===== config.mk =====
export PLATFORM = asap7
export DESIGN_NAME = alu_rr_arbiter
export DESIGN_NICKNAME = d
export VERILOG_FILES = /design/src/rtl/alu_rr_arbiter.sv
export SDC_FILE = /design/constraint.sdc
export NUM_CORES = 1
export LEC_CHECK = 0
export BUFFER_PORTS_ARGS = -buffer_cell BUFx3_ASAP7_75t_R
export CORE_ASPECT_RATIO = 1.4
export CORE_MARGIN = 1.2
export CORE_UTILIZATION = 30
export CORNER = WC
export DETAILED_ROUTE_END_ITERATION = 7
export PLACE_DENSITY = 0.58
export SYNTH_ARGS = -nofsm -noshare
export SYNTH_HDL_FRONTEND = slang
export SYNTH_SLANG_ARGS = --single-unit

===== constraint.sdc =====
# times in ps, capacitances in fF
create_clock -name clk -period 340 [get_ports clk]
set_input_delay 68 -clock clk [delete_from_list [all_inputs] [get_ports clk]]
set_output_delay 68 -clock clk [all_outputs]
set_load 5 [all_outputs]

===== src/rtl/alu_rr_arbiter.sv =====
// ============================================================================
//  Module      : alu_rr_arbiter
//  Description : Round-robin sharing of one combinational ALU between two
//                valid/ready requesters, with a registered response path.
//  Revision    : 1.0 - initial release
// ============================================================================
`default_nettype none

module alu_rr_arbiter #(
    parameter int DATA_W       = 8,
    parameter int SEL_W        = 3,
    parameter int ISSUE_CYCLES = 1
) (
    input  logic              clk,
    input  logic              rst,

    input  logic              r0_valid,
    output logic              r0_ready,
    input  logic [DATA_W-1:0] r0_a,
    input  logic [DATA_W-1:0] r0_b,
    input  logic [SEL_W-1:0]  r0_s,
    output logic              r0_rvalid,
    input  logic              r0_rready,
    output logic [DATA_W-1:0] r0_result,
    output logic [3:0]        r0_flags,

    input  logic              r1_valid,
    output logic              r1_ready,
    input  logic [DATA_W-1:0] r1_a,
    input  logic [DATA_W-1:0] r1_b,
    input  logic [SEL_W-1:0]  r1_s,
    output logic              r1_rvalid,
    input  logic              r1_rready,
    output logic [DATA_W-1:0] r1_result,
    output logic [3:0]        r1_flags,

    output logic [DATA_W-1:0] alu_a,
    output logic [DATA_W-1:0] alu_b,
    output logic [SEL_W-1:0]  alu_s,
    input  logic [DATA_W-1:0] alu_out,
    input  logic              alu_zero,
    input  logic              alu_cout,
    input  logic              alu_ovf,
    input  logic              alu_neg,

    output logic              busy,
    output logic              grant_id
);

    localparam int         C_CNT_W    = 4;
    localparam logic [3:0] C_CNT_LOAD = C_CNT_W'(ISSUE_CYCLES - 1);

    typedef enum logic [1:0] {
        IDLE  = 2'd0,
        ISSUE = 2'd1,
        RESP  = 2'd2
    } state_t;

    state_t              state_q;
    logic [DATA_W-1:0]   a_q;
    logic [DATA_W-1:0]   b_q;
    logic [SEL_W-1:0]    s_q;
    logic [DATA_W-1:0]   result_q;
    logic [3:0]          flags_q;
    logic                rvalid0_q;
    logic                rvalid1_q;
    logic                busy_q;
    logic                grant_q;
    logic                last_q;
    logic [C_CNT_W-1:0]  cnt_q;

    logic w_idle;
    logic w_pick0;
    logic w_pick1;
    logic w_take;

    // On contention the requester that was not served last wins.
    assign w_idle  = (state_q == IDLE);
    assign w_pick0 = r0_valid && (!r1_valid || last_q);
    assign w_pick1 = r1_valid && (!r0_valid || !last_q);
    assign w_take  = grant_q ? r1_rready : r0_rready;

    assign r0_ready  = w_idle && w_pick0;
    assign r1_ready  = w_idle && w_pick1;

    assign r0_rvalid = rvalid0_q;
    assign r1_rvalid = rvalid1_q;
    assign r0_result = result_q;
    assign r1_result = result_q;
    assign r0_flags  = flags_q;
    assign r1_flags  = flags_q;

    assign alu_a     = a_q;
    assign alu_b     = b_q;
    assign alu_s     = s_q;
    assign busy      = busy_q;
    assign grant_id  = grant_q;

    always_ff @(posedge clk) begin
        if (rst) begin
            state_q   <= IDLE;
            a_q       <= '0;
            b_q       <= '0;
            s_q       <= '0;
            result_q  <= '0;
            flags_q   <= '0;
            rvalid0_q <= 1'b0;
            rvalid1_q <= 1'b0;
            busy_q    <= 1'b0;
            grant_q   <= 1'b0;
            last_q    <= 1'b1;
            cnt_q     <= '0;
        end else begin
            case (state_q)
                IDLE: begin
                    if (w_pick0) begin
                        a_q     <= r0_a;
                        b_q     <= r0_b;
                        s_q     <= r0_s;
                        grant_q <= 1'b0;
                        last_q  <= 1'b0;
                        cnt_q   <= C_CNT_LOAD;
                        busy_q  <= 1'b1;
                        state_q <= ISSUE;
                    end else if (w_pick1) begin
                        a_q     <= r1_a;
                        b_q     <= r1_b;
                        s_q     <= r1_s;
                        grant_q <= 1'b1;
                        last_q  <= 1'b1;
                        cnt_q   <= C_CNT_LOAD;
                        busy_q  <= 1'b1;
                        state_q <= ISSUE;
                    end
                end
                ISSUE: begin
                    if (cnt_q != '0) begin
                        cnt_q <= cnt_q - 1'b1;
                    end else begin
                        result_q  <= alu_out;
                        flags_q   <= {alu_zero, alu_cout, alu_ovf, alu_neg};
                        rvalid0_q <= !grant_q;
                        rvalid1_q <= grant_q;
                        state_q   <= RESP;
                    end
                end
                RESP: begin
                    if (w_take) begin
                        rvalid0_q <= 1'b0;
                        rvalid1_q <= 1'b0;
                        busy_q    <= 1'b0;
                        state_q   <= IDLE;
                    end
                end
                default: begin
                    state_q <= IDLE;
                end
            endcase
        end
    end

endmodule

`default_nettype wire


===== asap7_excerpts/config.mk =====
# Excerpt of asap7/config.mk
# The design's config.mk overrides what is set with ?=.
export DONT_USE_CELLS          = *x1p*_ASAP7* *xp*_ASAP7*
export DONT_USE_CELLS          += SDF* ICG*
export IO_PLACER_H             ?= M4
export IO_PLACER_V             ?= M5
export MIN_ROUTING_LAYER       ?= M2
export MIN_CLK_ROUTING_LAYER   ?= M4
export MAX_ROUTING_LAYER       ?= M7

===== asap7_excerpts/tech.lef =====
# Excerpt of asap7/lef/asap7_tech_1x_201209.lef
LAYER M2
  TYPE ROUTING ;
  DIRECTION HORIZONTAL ;
  WIDTH 0.018 ;
  PITCH 0.045 0.036 ;
END M2
LAYER M3
  TYPE ROUTING ;
  DIRECTION VERTICAL ;
  PITCH 0.036 ;
  WIDTH 0.018 ;
END M3
LAYER M4
  TYPE ROUTING ;
  DIRECTION HORIZONTAL ;
  PITCH 0.048 ;
  WIDTH 0.024 ;
END M4
LAYER M5
  TYPE ROUTING ;
  DIRECTION VERTICAL ;
  PITCH 0.048 ;
  WIDTH 0.024 ;
END M5
LAYER M6
  TYPE ROUTING ;
  DIRECTION HORIZONTAL ;
  PITCH 0.064 ;
  WIDTH 0.032 ;
END M6
LAYER M7
  TYPE ROUTING ;
  DIRECTION VERTICAL ;
  PITCH 0.064 ;
  WIDTH 0.032 ;
  TYPE ROUTING ;
  DIRECTION VERTICAL ;
END M7
# Excerpt of asap7/lef/asap7sc7p5t_28_R_1x_220121a.lef
SITE asap7sc7p5t
  CLASS CORE ;
  SIZE 0.054 BY 0.270 ;
END asap7sc7p5t

===== asap7_excerpts/setRC.tcl =====
# Excerpt of asap7/setRC.tcl
# Resistance in kohm and capacitance in fF, per um of wire. Final timing uses extracted values instead.
set_layer_rc -layer M2 -resistance 4.62311E-02 -capacitance 1.84542E-01
set_layer_rc -layer M3 -resistance 3.63251E-02 -capacitance 1.53955E-01
set_layer_rc -layer M4 -resistance 2.03083E-02 -capacitance 1.89434E-01
set_layer_rc -layer M5 -resistance 1.93005E-02 -capacitance 1.71593E-01
set_layer_rc -layer M6 -resistance 1.18619E-02 -capacitance 1.76146E-01
set_layer_rc -layer M7 -resistance 1.25311E-02 -capacitance 1.47030E-01
set_wire_rc -signal -resistance 3.23151E-02 -capacitance 1.73323E-01
set_wire_rc -clock -resistance 5.13971E-02 -capacitance 1.44549E-01

===== asap7_excerpts/cells.lib =====
/* Excerpt of the cell library that the flow read, with its values unchanged. It holds, for a
   selection of cell families, the type with the most instances after synthesis of run 1. It also
   covers part of the worst setup path after synthesis of run 1. Delay tables are given for some
   arcs of that path, cut to the rows and columns near its slews and loads. All files have the units
   and conditions of the first. Other cells, attributes and tables are omitted. */
/* asap7/lib/NLDM/asap7sc7p5t_INVBUF_RVT_SS_nldm_220122.lib.gz */
library (asap7sc7p5t_INVBUF_RVT_SS_nldm_211120) {
  delay_model : table_lookup;
  capacitive_load_unit (1,ff);
  leakage_power_unit : "1pW";
  time_unit : "1ps";
  voltage_unit : "1V";
  nom_temperature : 100;
  nom_voltage : 0.63;
  operating_conditions (PVT_0P63V_100C) {
    process : 1;
    temperature : 100;
    voltage : 0.63;
  }
  lu_table_template (delay_template_7x7_x1) {
    variable_1 : input_net_transition;
    variable_2 : total_output_net_capacitance;
  }
  cell (BUFx2_ASAP7_75t_R) {
    area : 0.0729;
    leakage_power () {
      value : 1885.9;
    }
    pin (Y) {
      direction : output;
      function : "A";
      max_capacitance : 92.16;
      timing () {
        related_pin : "A";
        timing_sense : positive_unate;
        timing_type : combinational;
        cell_rise (delay_template_7x7_x1) {
          index_1 ("10, 20");
          index_2 ("1.44, 2.88, 5.76");
          values ( \
            "26.3042, 31.6256, 41.1868", \
            "29.897, 35.1704, 44.8399" \
          );
        }
      }
    }
    pin (A) {
      direction : input;
      capacitance : 0.5065;
      rise_capacitance : 0.5065;
      fall_capacitance : 0.506375;
    }
  }
  cell (BUFx3_ASAP7_75t_R) {
    area : 0.08748;
    pin (Y) {
      direction : output;
      function : "A";
      max_capacitance : 92.16;
      timing () {
        related_pin : "A";
        timing_sense : positive_unate;
        timing_type : combinational;
        cell_rise (delay_template_7x7_x1) {
          index_1 ("20, 40, 80");
          index_2 ("1.44, 2.88, 5.76");
          values ( \
            "27.1431, 30.8771, 37.5719", \
            "33.8486, 37.6256, 44.2903", \
            "43.5504, 47.4832, 54.324" \
          );
        }
      }
    }
    pin (A) {
      direction : input;
      capacitance : 0.587707;
      rise_capacitance : 0.587656;
      fall_capacitance : 0.587707;
    }
  }
  cell (INVx1_ASAP7_75t_R) {
    area : 0.04374;
    leakage_power () {
      value : 707.158;
    }
    pin (Y) {
      direction : output;
      function : "!A";
      max_capacitance : 46.08;
    }
    pin (A) {
      direction : input;
      capacitance : 0.578766;
      rise_capacitance : 0.578766;
      fall_capacitance : 0.578112;
    }
  }
}
/* asap7/lib/NLDM/asap7sc7p5t_OA_RVT_SS_nldm_211120.lib.gz */
library (asap7sc7p5t_OA_RVT_SS_nldm_211120) {
  lu_table_template (delay_template_7x7_x1) {
    variable_1 : input_net_transition;
    variable_2 : total_output_net_capacitance;
  }
  cell (OA211x2_ASAP7_75t_R) {
    area : 0.11664;
    pin (Y) {
      direction : output;
      function : "(A1 * B * C) + (A2 * B * C)";
      max_capacitance : 92.16;
      timing () {
        related_pin : "A2";
        timing_sense : positive_unate;
        timing_type : combinational;
        cell_rise (delay_template_7x7_x1) {
          index_1 ("10, 20, 40");
          index_2 ("1.44, 2.88");
          values ( \
            "38.6386, 45.1171", \
            "41.541, 48.0157", \
            "47.8231, 54.2805" \
          );
        }
      }
    }
    pin (A1) {
      direction : input;
      capacitance : 0.452518;
      rise_capacitance : 0.450054;
      fall_capacitance : 0.452518;
    }
    pin (A2) {
      direction : input;
      capacitance : 0.481403;
      rise_capacitance : 0.481403;
      fall_capacitance : 0.480953;
    }
    pin (B) {
      direction : input;
      capacitance : 0.364942;
      rise_capacitance : 0.364942;
      fall_capacitance : 0.359935;
    }
    pin (C) {
      direction : input;
      capacitance : 0.375156;
      rise_capacitance : 0.375156;
      fall_capacitance : 0.368269;
    }
  }
  cell (OA21x2_ASAP7_75t_R) {
    area : 0.10206;
    leakage_power () {
      value : 2495.68;
    }
    pin (Y) {
      direction : output;
      function : "(A1 * B) + (A2 * B)";
      max_capacitance : 92.16;
    }
    pin (A1) {
      direction : input;
      capacitance : 0.513005;
      rise_capacitance : 0.508331;
      fall_capacitance : 0.513005;
    }
    pin (A2) {
      direction : input;
      capacitance : 0.542924;
      rise_capacitance : 0.542924;
      fall_capacitance : 0.542145;
    }
    pin (B) {
      direction : input;
      capacitance : 0.531608;
      rise_capacitance : 0.531608;
      fall_capacitance : 0.525547;
    }
  }
}
/* asap7/lib/NLDM/asap7sc7p5t_SEQ_RVT_SS_nldm_220123.lib */
library (asap7sc7p5t_SEQ_RVT_SS_nldm_220123) {
  lu_table_template (delay_template_7x7) {
    variable_1 : input_net_transition;
    variable_2 : total_output_net_capacitance;
  }
  cell (DFFHQNx1_ASAP7_75t_R) {
    area : 0.2916;
    leakage_power () {
      value : 3148.24;
    }
    pin (QN) {
      direction : output;
      function : "IQN";
      max_capacitance : 46.08;
      timing () {
        related_pin : "CLK";
        timing_sense : non_unate;
        timing_type : rising_edge;
        cell_rise (delay_template_7x7) {
          index_1 ("5, 10");
          index_2 ("1.44, 2.88");
          values ( \
            "76.5347, 89.0468", \
            "78.3365, 90.8545" \
          );
        }
      }
    }
    pin (CLK) {
      direction : input;
      capacitance : 0.446638;
      rise_capacitance : 0.446567;
      fall_capacitance : 0.446638;
    }
    pin (D) {
      direction : input;
      capacitance : 0.524726;
      rise_capacitance : 0.524726;
      fall_capacitance : 0.518657;
    }
    ff (IQN,IQNN) {
      clocked_on : "CLK";
      next_state : "!D";
    }
  }
}
/* asap7/lib/NLDM/asap7sc7p5t_SIMPLE_RVT_SS_nldm_211120.lib.gz */
library (asap7sc7p5t_SIMPLE_RVT_SS_nldm_211120) {
  lu_table_template (delay_template_7x7_x1) {
    variable_1 : input_net_transition;
    variable_2 : total_output_net_capacitance;
  }
  cell (AND4x2_ASAP7_75t_R) {
    area : 0.11664;
    pin (Y) {
      direction : output;
      function : "(A * B * C * D)";
      max_capacitance : 92.16;
      timing () {
        related_pin : "C";
        timing_sense : positive_unate;
        timing_type : combinational;
        cell_rise (delay_template_7x7_x1) {
          index_1 ("20, 40, 80");
          index_2 ("1.44, 2.88, 5.76");
          values ( \
            "54.8597, 62.2487, 74.3308", \
            "58.8038, 66.2032, 78.2131", \
            "66.1564, 73.651, 85.6577" \
          );
        }
      }
    }
    pin (A) {
      direction : input;
      capacitance : 0.551918;
      rise_capacitance : 0.551509;
      fall_capacitance : 0.551918;
    }
    pin (B) {
      direction : input;
      capacitance : 0.510145;
      rise_capacitance : 0.510145;
      fall_capacitance : 0.500609;
    }
    pin (C) {
      direction : input;
      capacitance : 0.506516;
      rise_capacitance : 0.506516;
      fall_capacitance : 0.496073;
    }
    pin (D) {
      direction : input;
      capacitance : 0.524189;
      rise_capacitance : 0.524189;
      fall_capacitance : 0.512559;
    }
  }
  cell (OR3x1_ASAP7_75t_R) {
    area : 0.08748;
    leakage_power () {
      value : 1201.74;
    }
    pin (Y) {
      direction : output;
      function : "(A) + (B) + (C)";
      max_capacitance : 46.08;
    }
    pin (A) {
      direction : input;
      capacitance : 0.549179;
      rise_capacitance : 0.549179;
      fall_capacitance : 0.548439;
    }
    pin (B) {
      direction : input;
      capacitance : 0.510903;
      rise_capacitance : 0.504309;
      fall_capacitance : 0.510903;
    }
    pin (C) {
      direction : input;
      capacitance : 0.511424;
      rise_capacitance : 0.50249;
      fall_capacitance : 0.511424;
    }
  }
}

; ---- Word-level counts from Yosys, hierarchy flattened
; Cells that the tools add are included.
; Widths: inputs -> output; s select.
[word_totals]
wordCells = 67
ff_bits = 42
inputBits = 56
[op_classes]
n_reduce_logical = 22
n_mux = 25
n_bitwise = 1
n_eq_ne = 6
add_sub_neg = 1
[ops]
columns = operator, count
row1 = $mux 8, 4
row2 = $mux 4, 3
row3 = $reduce_and 3->1, 4
row4 = $mux 2, 4
row5 = $pmux 4 s2, 1
row6 = $reduce_bool 2->1, 4
row7 = $mux 1, 7
row8 = $mux 3, 2
row9 = $ne 2x2->1 const B, 3
row10 = $pmux 1 s2, 3
row11 = $pmux 2 s3, 1
row12 = $logic_and 1x1->1, 4
row13 = $logic_not 1->1, 4
row14 = $reduce_and 2->1, 2
row15 = $reduce_bool 4->1, 1
row16 = $sub 4x1->4 const B, 1
row17 = $ne 3x1->1 const B, 1
row18 = $eq 2x1->1 const B, 1
row19 = $eq 2x2->1 const B, 1
row20 = $logic_not 2->1, 1
row21 = $logic_or 1x1->1, 2
row22 = $not 1->1, 1

; ---- Longest topological paths before layout
; Gate-level depths: netlist of run 1.
[depth]
ltp_word = 6
ltp_mapped = 6

; ---- Worst setup path before layout of run 1
; Ideal clock, no wire load.
[synth_path]
kind = register to register
startpoint = reg cnt_q[1]
endpoint = reg flags_q[2], in the netlist r0_flags[2]
period_less_slack_ps = 351.6
path_buffers = 2
path_slack_ps = -11.6
t_arrival_ps = 324.0
path_stages_with_launch = 6
cell_sequence = DFFHQNx1 -> AND4x2 -> AND3x2 -> BUFx3 -> OA211x2 -> BUFx2
[synth_between]
elab_chain_len = 3
[synth_lines]
columns = element, line
row1 = "start, declared", 70  ; logic [C_CNT_W-1:0] cnt_q;
row2 = "start signal, assigned", 138  ; cnt_q <= cnt_q - 1'b1;
row3 = $reduce_bool 4->1, 137  ; if (cnt_q != '0) begin
row4 = $not 1->1 (no line), --
row5 = $reduce_and 2->1 (no line), --
row6 = "end signal, assigned", 141  ; flags_q <= {alu_zero, alu_cout, alu_ovf, alu_neg};
row7 = "end, declared", 64  ; logic [3:0] flags_q;
; Every way passes these cells.
; A chain may end at the register's enable or synchronous reset.

; ---- Final worst setup path of run 1
[layout_path]
startpoint = reg state_q[0]
endpoint = out r1_ready
[layout_between]
elab_chain_len = 2
[layout_lines]
columns = element, line
row1 = "start, declared", 59  ; state_t state_q;
row2 = "start signal, assigned", 101  ; state_q <= IDLE;
row3 = "start signal, assigned", 124  ; state_q <= ISSUE;
row4 = "start signal, assigned", 133  ; state_q <= ISSUE;
row5 = $logic_not 2->1, 78  ; assign w_idle = (state_q == IDLE);
row6 = $logic_and 1x1->1, 84  ; assign r1_ready = w_idle && w_pick1;
row7 = "end, declared", 28  ; output logic r1_ready,
; Every way passes these cells.

; ---- Cells and area after synthesis of run 1, for the excerpt's cell types
[synth_cell_usage]
columns = cell, count, area_um2
row1 = OA21x2, 63, 6.430
row2 = INVx1, 43, 1.881
row3 = DFFHQNx1, 42, 12.247
row4 = BUFx2, 34, 2.479
row5 = OR3x1, 22, 1.925
row6 = OA211x2, 14, 1.633
row7 = BUFx3, 2, 0.175
row8 = AND4x2, 1, 0.117
row9 = other types (15), 55, 5.745
row10 = total, 276, 32.630

; ---- Worst setup path after synthesis of run 1, arc by arc
; Ideal clock, no wire load.
[synth_launch]
kind = register to register
launch_clock_arrival_ps = 0.0
[synth_path_arcs]
columns = cell, pins, edges, in_slew_ps, fanout, output_load_fF, arc_delay_ps, t_out_ps
row1 = DFFHQNx1, CLK->QN, rise->rise, 0.0, 4, 2.83, 86.8, 86.8
row2 = AND4x2, C->Y, rise->rise, 58.2, 5, 4.71, 77.2, 164.1
row3 = AND3x2, C->Y, rise->rise, 49.7, 5, 2.51, 55.2, 219.2
row4 = BUFx3, A->Y, rise->rise, 30.9, 10, 4.71, 38.8, 258.0
row5 = OA211x2, A2->Y, rise->rise, 28.9, 1, 0.51, 40.1, 298.2
row6 = BUFx2, A->Y, rise->rise, 18.2, 1, 0.52, 25.9, 324.0
[synth_capture]
t_arrival_ps = 324.0
required_time_ps = 312.4
path_slack_ps = -11.6

==> results of run 1 <==
-- final cells by class --
cell class              instances  area [um2]
repair buffers                124        11.0
flip-flops and latches         42        12.2
well taps                      90        2.62
inverters                      44        1.95
clock buffers                   6       0.627
fillers                       562        63.1
multi-input cells             146        14.7
-- stage by stage --
step	utilization [%]	setup slack, ps	setup TNS (ps)	hold slack [ps]	instance area (um2)
2_1_floorplan	-	-10.0	-95.3	92.9	32.7
3_3_place_gp	39.4	-0.538	-0.538	98.1	41.8
3_5_place_dp	39.4	-6.44	-6.44	98.8	41.8
4_1_cts	40.5	-34.8	-64.7	6.77	43.0
5_1_grt	40.6	-42.2	-103	6.40	43.2
6_report	40.6	-31.0	-55.8	11.1	43.2
-- logic make-up after synthesis --
kind of cell | Yosys count
AOI/OAI and AO/OA | 89
buffers and inverters | 88
and+or+nand+nor | 57
DFF | 42
-- layout by cell type, fill, tap and decap left out --
cell / count
BUFx3: 104
OA21x2: 63
INVx1: 42
DFFHQNx1: 42
OR3x1: 22
OA211x2: 14
BUFx2: 14
OR2x2: 12
AND2x2: 6
BUFx4: 5
BUFx6f: 5
NOR2x1: 4
AO21x1: 4
AOI21x1: 4
NAND2x1: 3
AND2x4: 2
OAI21x1: 2
INVx2: 2
OR4x1: 2
AND3x1: 2
AO32x1: 2
AND4x2: 1
AND3x2: 1
NAND3x2: 1
AND4x1: 1
BUFx4f: 1
BUFx5: 1
-- sequential cells by signal, summed over array words and instances (netlist names) --
name	flops
state_q	2
grant_id	1
busy	1
r0_rvalid	1
r0_flags	4
alu_s	3
last_q	1
r1_rvalid	1
r0_result	8
alu_b	8
cnt_q	4
alu_a	8
-- per-layer routing --
layer | share of wire, % | vias up
M1 | - | 1051
M2 | 39 | 1297
M3 | 42 | 149
M4 | 13 | 46
M5 | 5.6 | 0
M6 | 0 | 0
M7 | 0 | -
-- report_power, final --
group	switching, mW	leakage [nW]	internal [mW]
clock network	0.0349	10.1	0.0251
registers	0.00442	117	0.138
logic	0.0813	458	0.0767
-- worst paths after layout --
check	end	start	cells after the start	slack [ps]
max reg2reg	alu_a[3]	state_q[1]	5	5
min reg2reg	cnt_q[3]	cnt_q[3]	2	98
min	cnt_q[1]	rst	2	11
max	r1_ready	state_q[0]	3	-31
-- what timing repair did --
| item | in CTS | in global routing |
|---|---|---|
| gates resized for setup | 5 | 0 |
| hold buffers | 0 | 0 |
| pin swaps | 3 | 3 |
| setup buffers | 5 | 3 |
| endpoints found under the setup margin | 2 | 20 |
==> results.md, run 1 <==
* Slowest-stage cell, CP: DFFHQNx1
* ANT nets after route at 0
* Drt pass-1 iters at 3
* Die Footprint at approximately 170 um2
* DRC viols at 0
* Max_cap viols at 0
* Largest net degree at the start of global routing at 37
* Post-synthesis adder-cell area fraction at 0%
* Power Total at approximately 0.36 mW
* Crit end category: output pin
* RePlAce Congestion at 0.526
* Avg Vias per Cell at between 5 and 6
* Startpoint types: register
* Clk root buf: BUFx4
* Pwr dens at approximately 8400 nW/um2
* Die width at 11.2 um
* Largest family of logic cells by synthesized area: compound AO/OA/AOI/OAI gates
* Site Rows at 45
* GR Layer Usage M4 at about 3.6%
* Post-synth top cells: OA21x2 (63), INVx1 (43), DFFHQNx1 (42), BUFx2 (34), OR3x1 (22)
* Inserted Diodes at 0
* Failing checks: negative setup slack
* Grt ovf at 0
* Mapped Cells at approximately 280
* Largest fanout on the critical path at 3
* Clock Sinks at 42
* Clock-pin transition on the worst setup and hold timing paths at approximately 35 ps
* H-tree levels at 2
* Fin. Hold Viols at 0
* Synthesis-to-layout area growth at 32.3%
* Register area share after synthesis at between 30% and 40%
* Hold/Removal Path Class: primary input to register
* Non-Filler Instances at 452
* Top delay family on crit path: flip-flops
* Fmax at 2700 MHz
* Outcome: complete, but fails checks
* Count leader, synth: OA21x2
* Simple-gate share of the synthesized area at between 10% and 20%
* Total GRT Usage at under 10%
* Via count at ~2500
* DIE HEIGHT at 14.7 um
* Worst-skew pair later-pin latency at about 81 ps
* DP Wirelength at 576 um
* Kind of critical path: register to output pin
* Final min period at roughly 370 ps
* Slowest stage delay, CP at around 89 ps
* WP buf/inv at 1
* Synth top area share at 37.5%
* Biggest area consumer among synthesized cells: DFFHQNx1
* Post-Syn Nets at 332
* DP Cell Count at about 440
* Grt M2 use at between 10% and 20%
* CP Data Arrival Time at 303 ps
* Max VDD drop at about 1800 uV
* Yosys cell types at 23
* Grt M3 use at 10.0%
* Yosys Warn Count at 1
* RSZ-0062 raised after global routing: yes
* Port Buf Inserts at around 100
* Pleak at 586 nW
* Core area at ~110 um2
* Max_slew headroom at roughly two thirds
* Async set or reset register ratio after synthesis at 0%
* Nets@finish at roughly 420
* Clock buffer depth at 2
* Routed WL per cell at about 1.7 um
* WP data required at 272 ps
* Clk_skew at 4.53 ps
* M3 routed WL at ~320 um
* Number of global-route vias before repair at approximately 2500
* Global-route wire length before repair at 1180 um
* Mapped Area at approximately 33 um2
* Routed Wire Length at 753 um
* 1st-iter DRT viols at 34
* XOR/XNOR Fraction of Synth Area at 0%
* Final worst slack at -31.0 ps
* Num ports at 105
* M2 Routed Length at 296 um
* Flops & latches, synth at 42
* Synth area leaders: DFFHQNx1 (38%), OA21x2 (20%), BUFx2 (7.6%)
* GRT busiest layer: M2
* Compound-Gate Fraction of Synth Area at 28.6%
* Crit-path cells: AND2x4 -> OA211x2 -> BUFx6f
* Max Transition Viols Final at 0
* CTS tree: done
* Initial core utilization at about 31%
* Tcrit/Tclk final at 109%
* Worst Max-Slew Pin Slew at about 100 ps
* Setup-failing EPs final at 2
* Primary FF master, synth: DFFHQNx1
* Share of layout cells above drive strength 1 at 64.1%
* Synth Area per Inst at 0.118 um2
* TritonCTS Buffers at 5
* Routed length on M4 at slightly below 100 um
No activity file was read; power rests on OpenSTA's default activity.
==> inputs of run 2 (changes only) <==
PLACE_DENSITY = 0.56   (was 0.58)
clock period = 479 ps   (was 340 ps; I/O delays follow)
==> run 2 against run 1 <==
The run now ends clean. Worst hold slack improved by 25 ps. Combinational power fell by 33%. Wire length up 1.2%. Highest routed layer unchanged. Sequential share of layout area increased by 0.71 points. Critical path depth unchanged. Setup slack improved by 46 ps. Flip-flop and latch count stayed put. Total power is 23% lower. Largest power group unchanged.
==> results.md, run 2 (synthesis results as in run 1) <==
* TritonCTS Buffers at 5
* Slowest stage delay, CP at roughly 120 ps
* RSZ-0062 raised after global routing: no
* 1st-iter DRT viols at 27
* Post-CTS setup buffers at 0
* Max_slew headroom at between 30% and 40%
* Fmax at between 2000 and 2500 MHz
* Slowest-stage cell, CP: DFFHQNx1
* Clk root buf: BUFx4
* Clock buffer depth at 2
* Drt pass-1 iters at 2
* Final min period at 464 ps
* Worst Max-Slew Pin Slew at approximately 220 ps
* Final Util at 39.6%
* Commonest non-fill, non-tap cell in the layout: BUFx3
* Via count at around 2500
* Global-route wire length before repair at between 1000 and 1500 um
* Initial core utilization at 30.7%
* Tcrit/Tclk final at 96.8%
* Worst-skew pair later-pin latency at ~85 ps
* Nets@finish at 403
* Share of layout cells above drive strength 1 at between 60% and 70%
* Post-cts gate resize count at 0
* Largest fanout on the critical path at 6
* Grt ovf at 0
* Clock Sinks at 42
* DP Wirelength at roughly 560 um
* Hold_buf cts at 0
* Max_cap viols at 0
* Die Footprint at roughly 170 um2
* Hold WS at between 30 and 40 ps
* Startpoint types: register
* Power Total at around 0.28 mW
* Num ports at approximately 110
* CTS tree: done
* Max VDD drop at 1600 uV
* Die width at around 11 um
* Fin. Hold Viols at 0
* Outcome: finished, final reports clean
* DRC viols at 0
* Setup TNS at 0 ps
* Final-layout fill cell count at between 500 and 600
* Crit end category: output pin
* CP Data Arrival Time at 368 ps
* Commonest non-fill, non-tap cells in the layout: BUFx3 (104), OA21x2 (63), INVx1 (42), DFFHQNx1 (42), OR3x1 (22)
* Routed WL per cell at ~1.7 um
* Number of global-route vias before repair at between 2000 and 2500
* Total GRT Usage at approximately 5.7%
* Kind of critical path: register to output pin
* H-tree levels at 2
* Pwr dens at around 6600 nW/um2
* Site Rows at 45
* Inserted Diodes at 0
* RePlAce Congestion at ~0.52
* Avg Vias per Cell at between 5 and 6
* Reg area at approximately 12 um2
* Multi-input combinational cell area at 14.6 um2
* DIE HEIGHT at about 15 um
* Synthesis-to-layout area growth at 29.0%
* Setup-failing EPs final at 0
* Pleak at roughly 570 nW
* Hold/Removal Path Class: primary input to register
* Port Buf Inserts at 104
* Largest net degree at the start of global routing at 37
* Clock-pin transition on the worst setup and hold timing paths at about 42 ps
* Clk_skew at around 7.7 ps
* ANT nets after route at 0
* Crit-path cells: AND2x2 -> OA211x2 -> BUFx3
* Core area at between 100 and 150 um2
* Routed Wire Length at between 700 and 800 um
* Max Transition Viols Final at 0
* WP data required at 383 ps
run 2: power by group:
group	switching, mW	internal, mW	total [mW]	leakage, nW
clock	0.0281	0.0409	0.0691	24.3
sequential	0.00373	0.0977	0.102	117
combinational	0.0561	0.0494	0.106	426
total	0.0880	0.188	0.277	568
run 2: worst max-delay path: cells and delay by family, from the launching register on:
family | cells | cell delay, ps
flip-flops | 1 | 116
AO/OA/AOI/OAI | 1 | 65
AND/OR/NAND/NOR | 1 | 60
buffers and inverters | 1 | 40
run 2: final cells by class:
type | count | area share, %
Inverter | 44 | 4.64
Clock buffer | 8 | 3.01
Timing Repair Buffer | 108 | 22.3
Multi-Input combinational cell | 146 | 34.7
Sequential cell | 42 | 29.1
Tap cell | 90 | 6.23
run 2: layer usage:
layer / global-route usage (%) / vias to the layer above / wire length [um]
M7: 0 / - / 0
M6: 0 / 0 / 0
M5: 2.25 / 0 / 38
M4: 3.12 / 45 / 95
M3: 10.9 / 154 / 335
M2: 11.8 / 1251 / 293
M1: - / 1021 / -
run 2: path summary, 6_finish.rpt:
kind	startpoint	end	slack [ps]	depth (start not counted)
setup / recovery	state_q[0]	r1_ready	15	3
hold / removal	rst	cnt_q[1]	36	2
setup reg to reg	state_q[0]	cnt_q[3]	121	3
hold reg to reg	cnt_q[3]	cnt_q[3]	98	2
run 2: stage by stage:
stage | std cells | area [um2] | setup WS (ps)
floorplan | 276 | 32.6 | 98.2
global placement | 430 | 40.8 | 112
detailed placement | 430 | 40.8 | 111
CTS | 438 | 42.1 | 17.7
global route | 438 | 42.1 | 3.19
finish | 438 | 42.1 | 15.3
==> inputs of run 3 (changes only) <==
PLACE_DENSITY = default   (was 0.56)
==> run 3 against run 2 <==
Wire length down 1.7%. Maximum frequency up 3.6%. Sequential power about the same. Final area down 1.5%. Non-clock buffer count unchanged. Setup slack better by 16 ps. Largest power group unchanged. Highest routed layer unchanged.
==> results.md, run 3 (synthesis results as in run 1) <==
* Outcome: finished, final reports clean
* Max VDD drop at between 1000 and 1500 uV
* Commonest non-fill, non-tap cells in the layout: BUFx3 (104), OA21x2 (63), INVx1 (42), DFFHQNx1 (42), OR3x1 (22)
* Reg2Reg Setup Slack at between 100 and 150 ps
* CTS tree: done
* Clock-pin transition on the worst setup and hold timing paths at between 30 and 40 ps
* Synthesis-to-layout area growth at 27.2%
* Final min period at approximately 450 ps
* Largest net degree at the start of global routing at 37
* Hold/Removal Path Class: primary input to register
* Fmax at ~2200 MHz
* Num ports at 105
* Setup TNS at 0 ps
* Drt pass-1 iters at 2
* Commonest non-fill, non-tap cell in the layout: BUFx3
* Int Power at between 0.15 and 0.2 mW
* WP buf/inv at 1
* Fin. Hold Viols at 0
* DP Wirelength at 561 um
* Stages on worst setup path at 3
* Total GRT Usage at 5.68%
* Clock Sinks at 42
* Share of layout cells above drive strength 1 at 62.5%
* Port Buf Inserts at 104
* Crit-path cells: AND2x2 -> OA211x2 -> BUFx3
* GR Layer Usage M4 at under 10%
* Largest fanout on the critical path at 6
* Sw power at 0.0845 mW
* DIE HEIGHT at approximately 15 um
* R2R depth at 4
* Worst Max-Slew Pin Slew at between 200 and 250 ps
* Initial core utilization at 30.7%
* RSZ-0062 raised after global routing: no
* Post-cts gate resize count at 0
* WP data required at around 380 ps
* Hold WS at around 37 ps
* Routed WL per cell at ~1.7 um
* Kind of critical path: register to output pin
* Net Sw Frac at about a third
* CP startpoint: state_q[0]
* ANT nets after route at 0
* H-tree levels at 2
* Slowest stage delay, CP at between 100 and 150 ps
* Max_slew headroom at 28.6%
* Grt ovf at 0
* Hold_buf cts at 0
* Core area at 106 um2
* Worst r2r src: state_q[0]
* Worst Hold End: state_q[1]
* Top delay family on crit path: flip-flops
* 1st-iter DRT viols at 40
* Worst hold path depth at 2
* CP Data Arrival Time at ~350 ps
* Clk root buf: BUFx4
* Grt M2 use at a little under an eighth
* Number of global-route vias before repair at around 2500
* GRT busiest layer: M2
* Pleak at 554 nW
* Clock network power share at between 10% and 20%
* Clk_skew at a little over 4 ps
* Post-CTS setup buffers at 0
* Routed Wire Length at between 700 and 800 um
* Power share of the combinational group at 42.4%
* Inserted Diodes at 0
* Pwr dens at 6030 nW/um2
* Global-route wire length before repair at between 1000 and 1500 um
* Crit end category: output pin
* Reg2reg end: cnt_q[0]
* Worst-skew pair later-pin latency at 80 ps
* HP Start: rst
* DRC viols at 0
* Slowest-stage cell, CP: DFFHQNx1
* Sequential power share at 40.6%
* Nets@finish at a little over 400
* Setup-failing EPs final at 0
* RePlAce Congestion at just over 0.5
* Via count at about 2500
* Max_cap viols at 0
* Max Transition Viols Final at 0
* Avg Vias per Cell at approximately 5.7
* Final-layout fill cell count at 560
* Die Footprint at 165 um2
* Die width at approximately 11 um
* Clock buffer depth at 2
* Tcrit/Tclk final at 93.4%
* Startpoint types: register
* TritonCTS Buffers at 5
* Site Rows at 45
* Grt M3 use at 10.5%
[run 3: how the worst max path moves through the flow]
stage / endpoint / slack (ps)
3_5_place_dp: cnt_q[0] / 109
4_1_cts: r1_ready / 27
2_1_floorplan: r0_ready / 98
3_3_place_gp: cnt_q[0] / 108
6_report: r1_ready / 32
5_1_grt: r1_ready / 18
[run 3: final cells by class]
class                           count  area [um2]  share of cell area (%)
Multi-Input combinational cell    146        14.6                    35.2
Sequential cell                    42        12.2                    29.5
Timing Repair Buffer              108        9.39                    22.6
Tap cell                           90        2.62                    6.32
Inverter                           44        1.95                    4.71
Clock buffer                        7       0.656                    1.58
[run 3: per-layer routing]
metal,wire length (um),up-vias
M3,326,159
M2,283,1257
M1,-,1020
M4,102,41
M6,0,0
M5,37,0
M7,0,-
[run 3: power by group through the flow]
stage	sequential [mW]	combinational, mW	clock, mW
final	0.102	0.106	0.0426
after floorplan	0.104	0.0854	0
after global routing	0.102	0.111	0.0473
after global placement	0.105	0.107	0
after CTS	0.102	0.107	0.0447
after detailed placement	0.105	0.107	0
[run 3: stage by stage]
step	total power [mW]	instances	util (%)	setup WS, ps	instance area, um2
CTS	0.254	437	39.0	26.5	41.5
detailed placement	0.212	430	38.4	109	40.8
global placement	0.212	430	38.4	108	40.8
global route	0.260	437	39.0	17.8	41.5
finish	0.250	437	39.0	31.6	41.5
floorplan	0.190	276	-	98.2	32.6
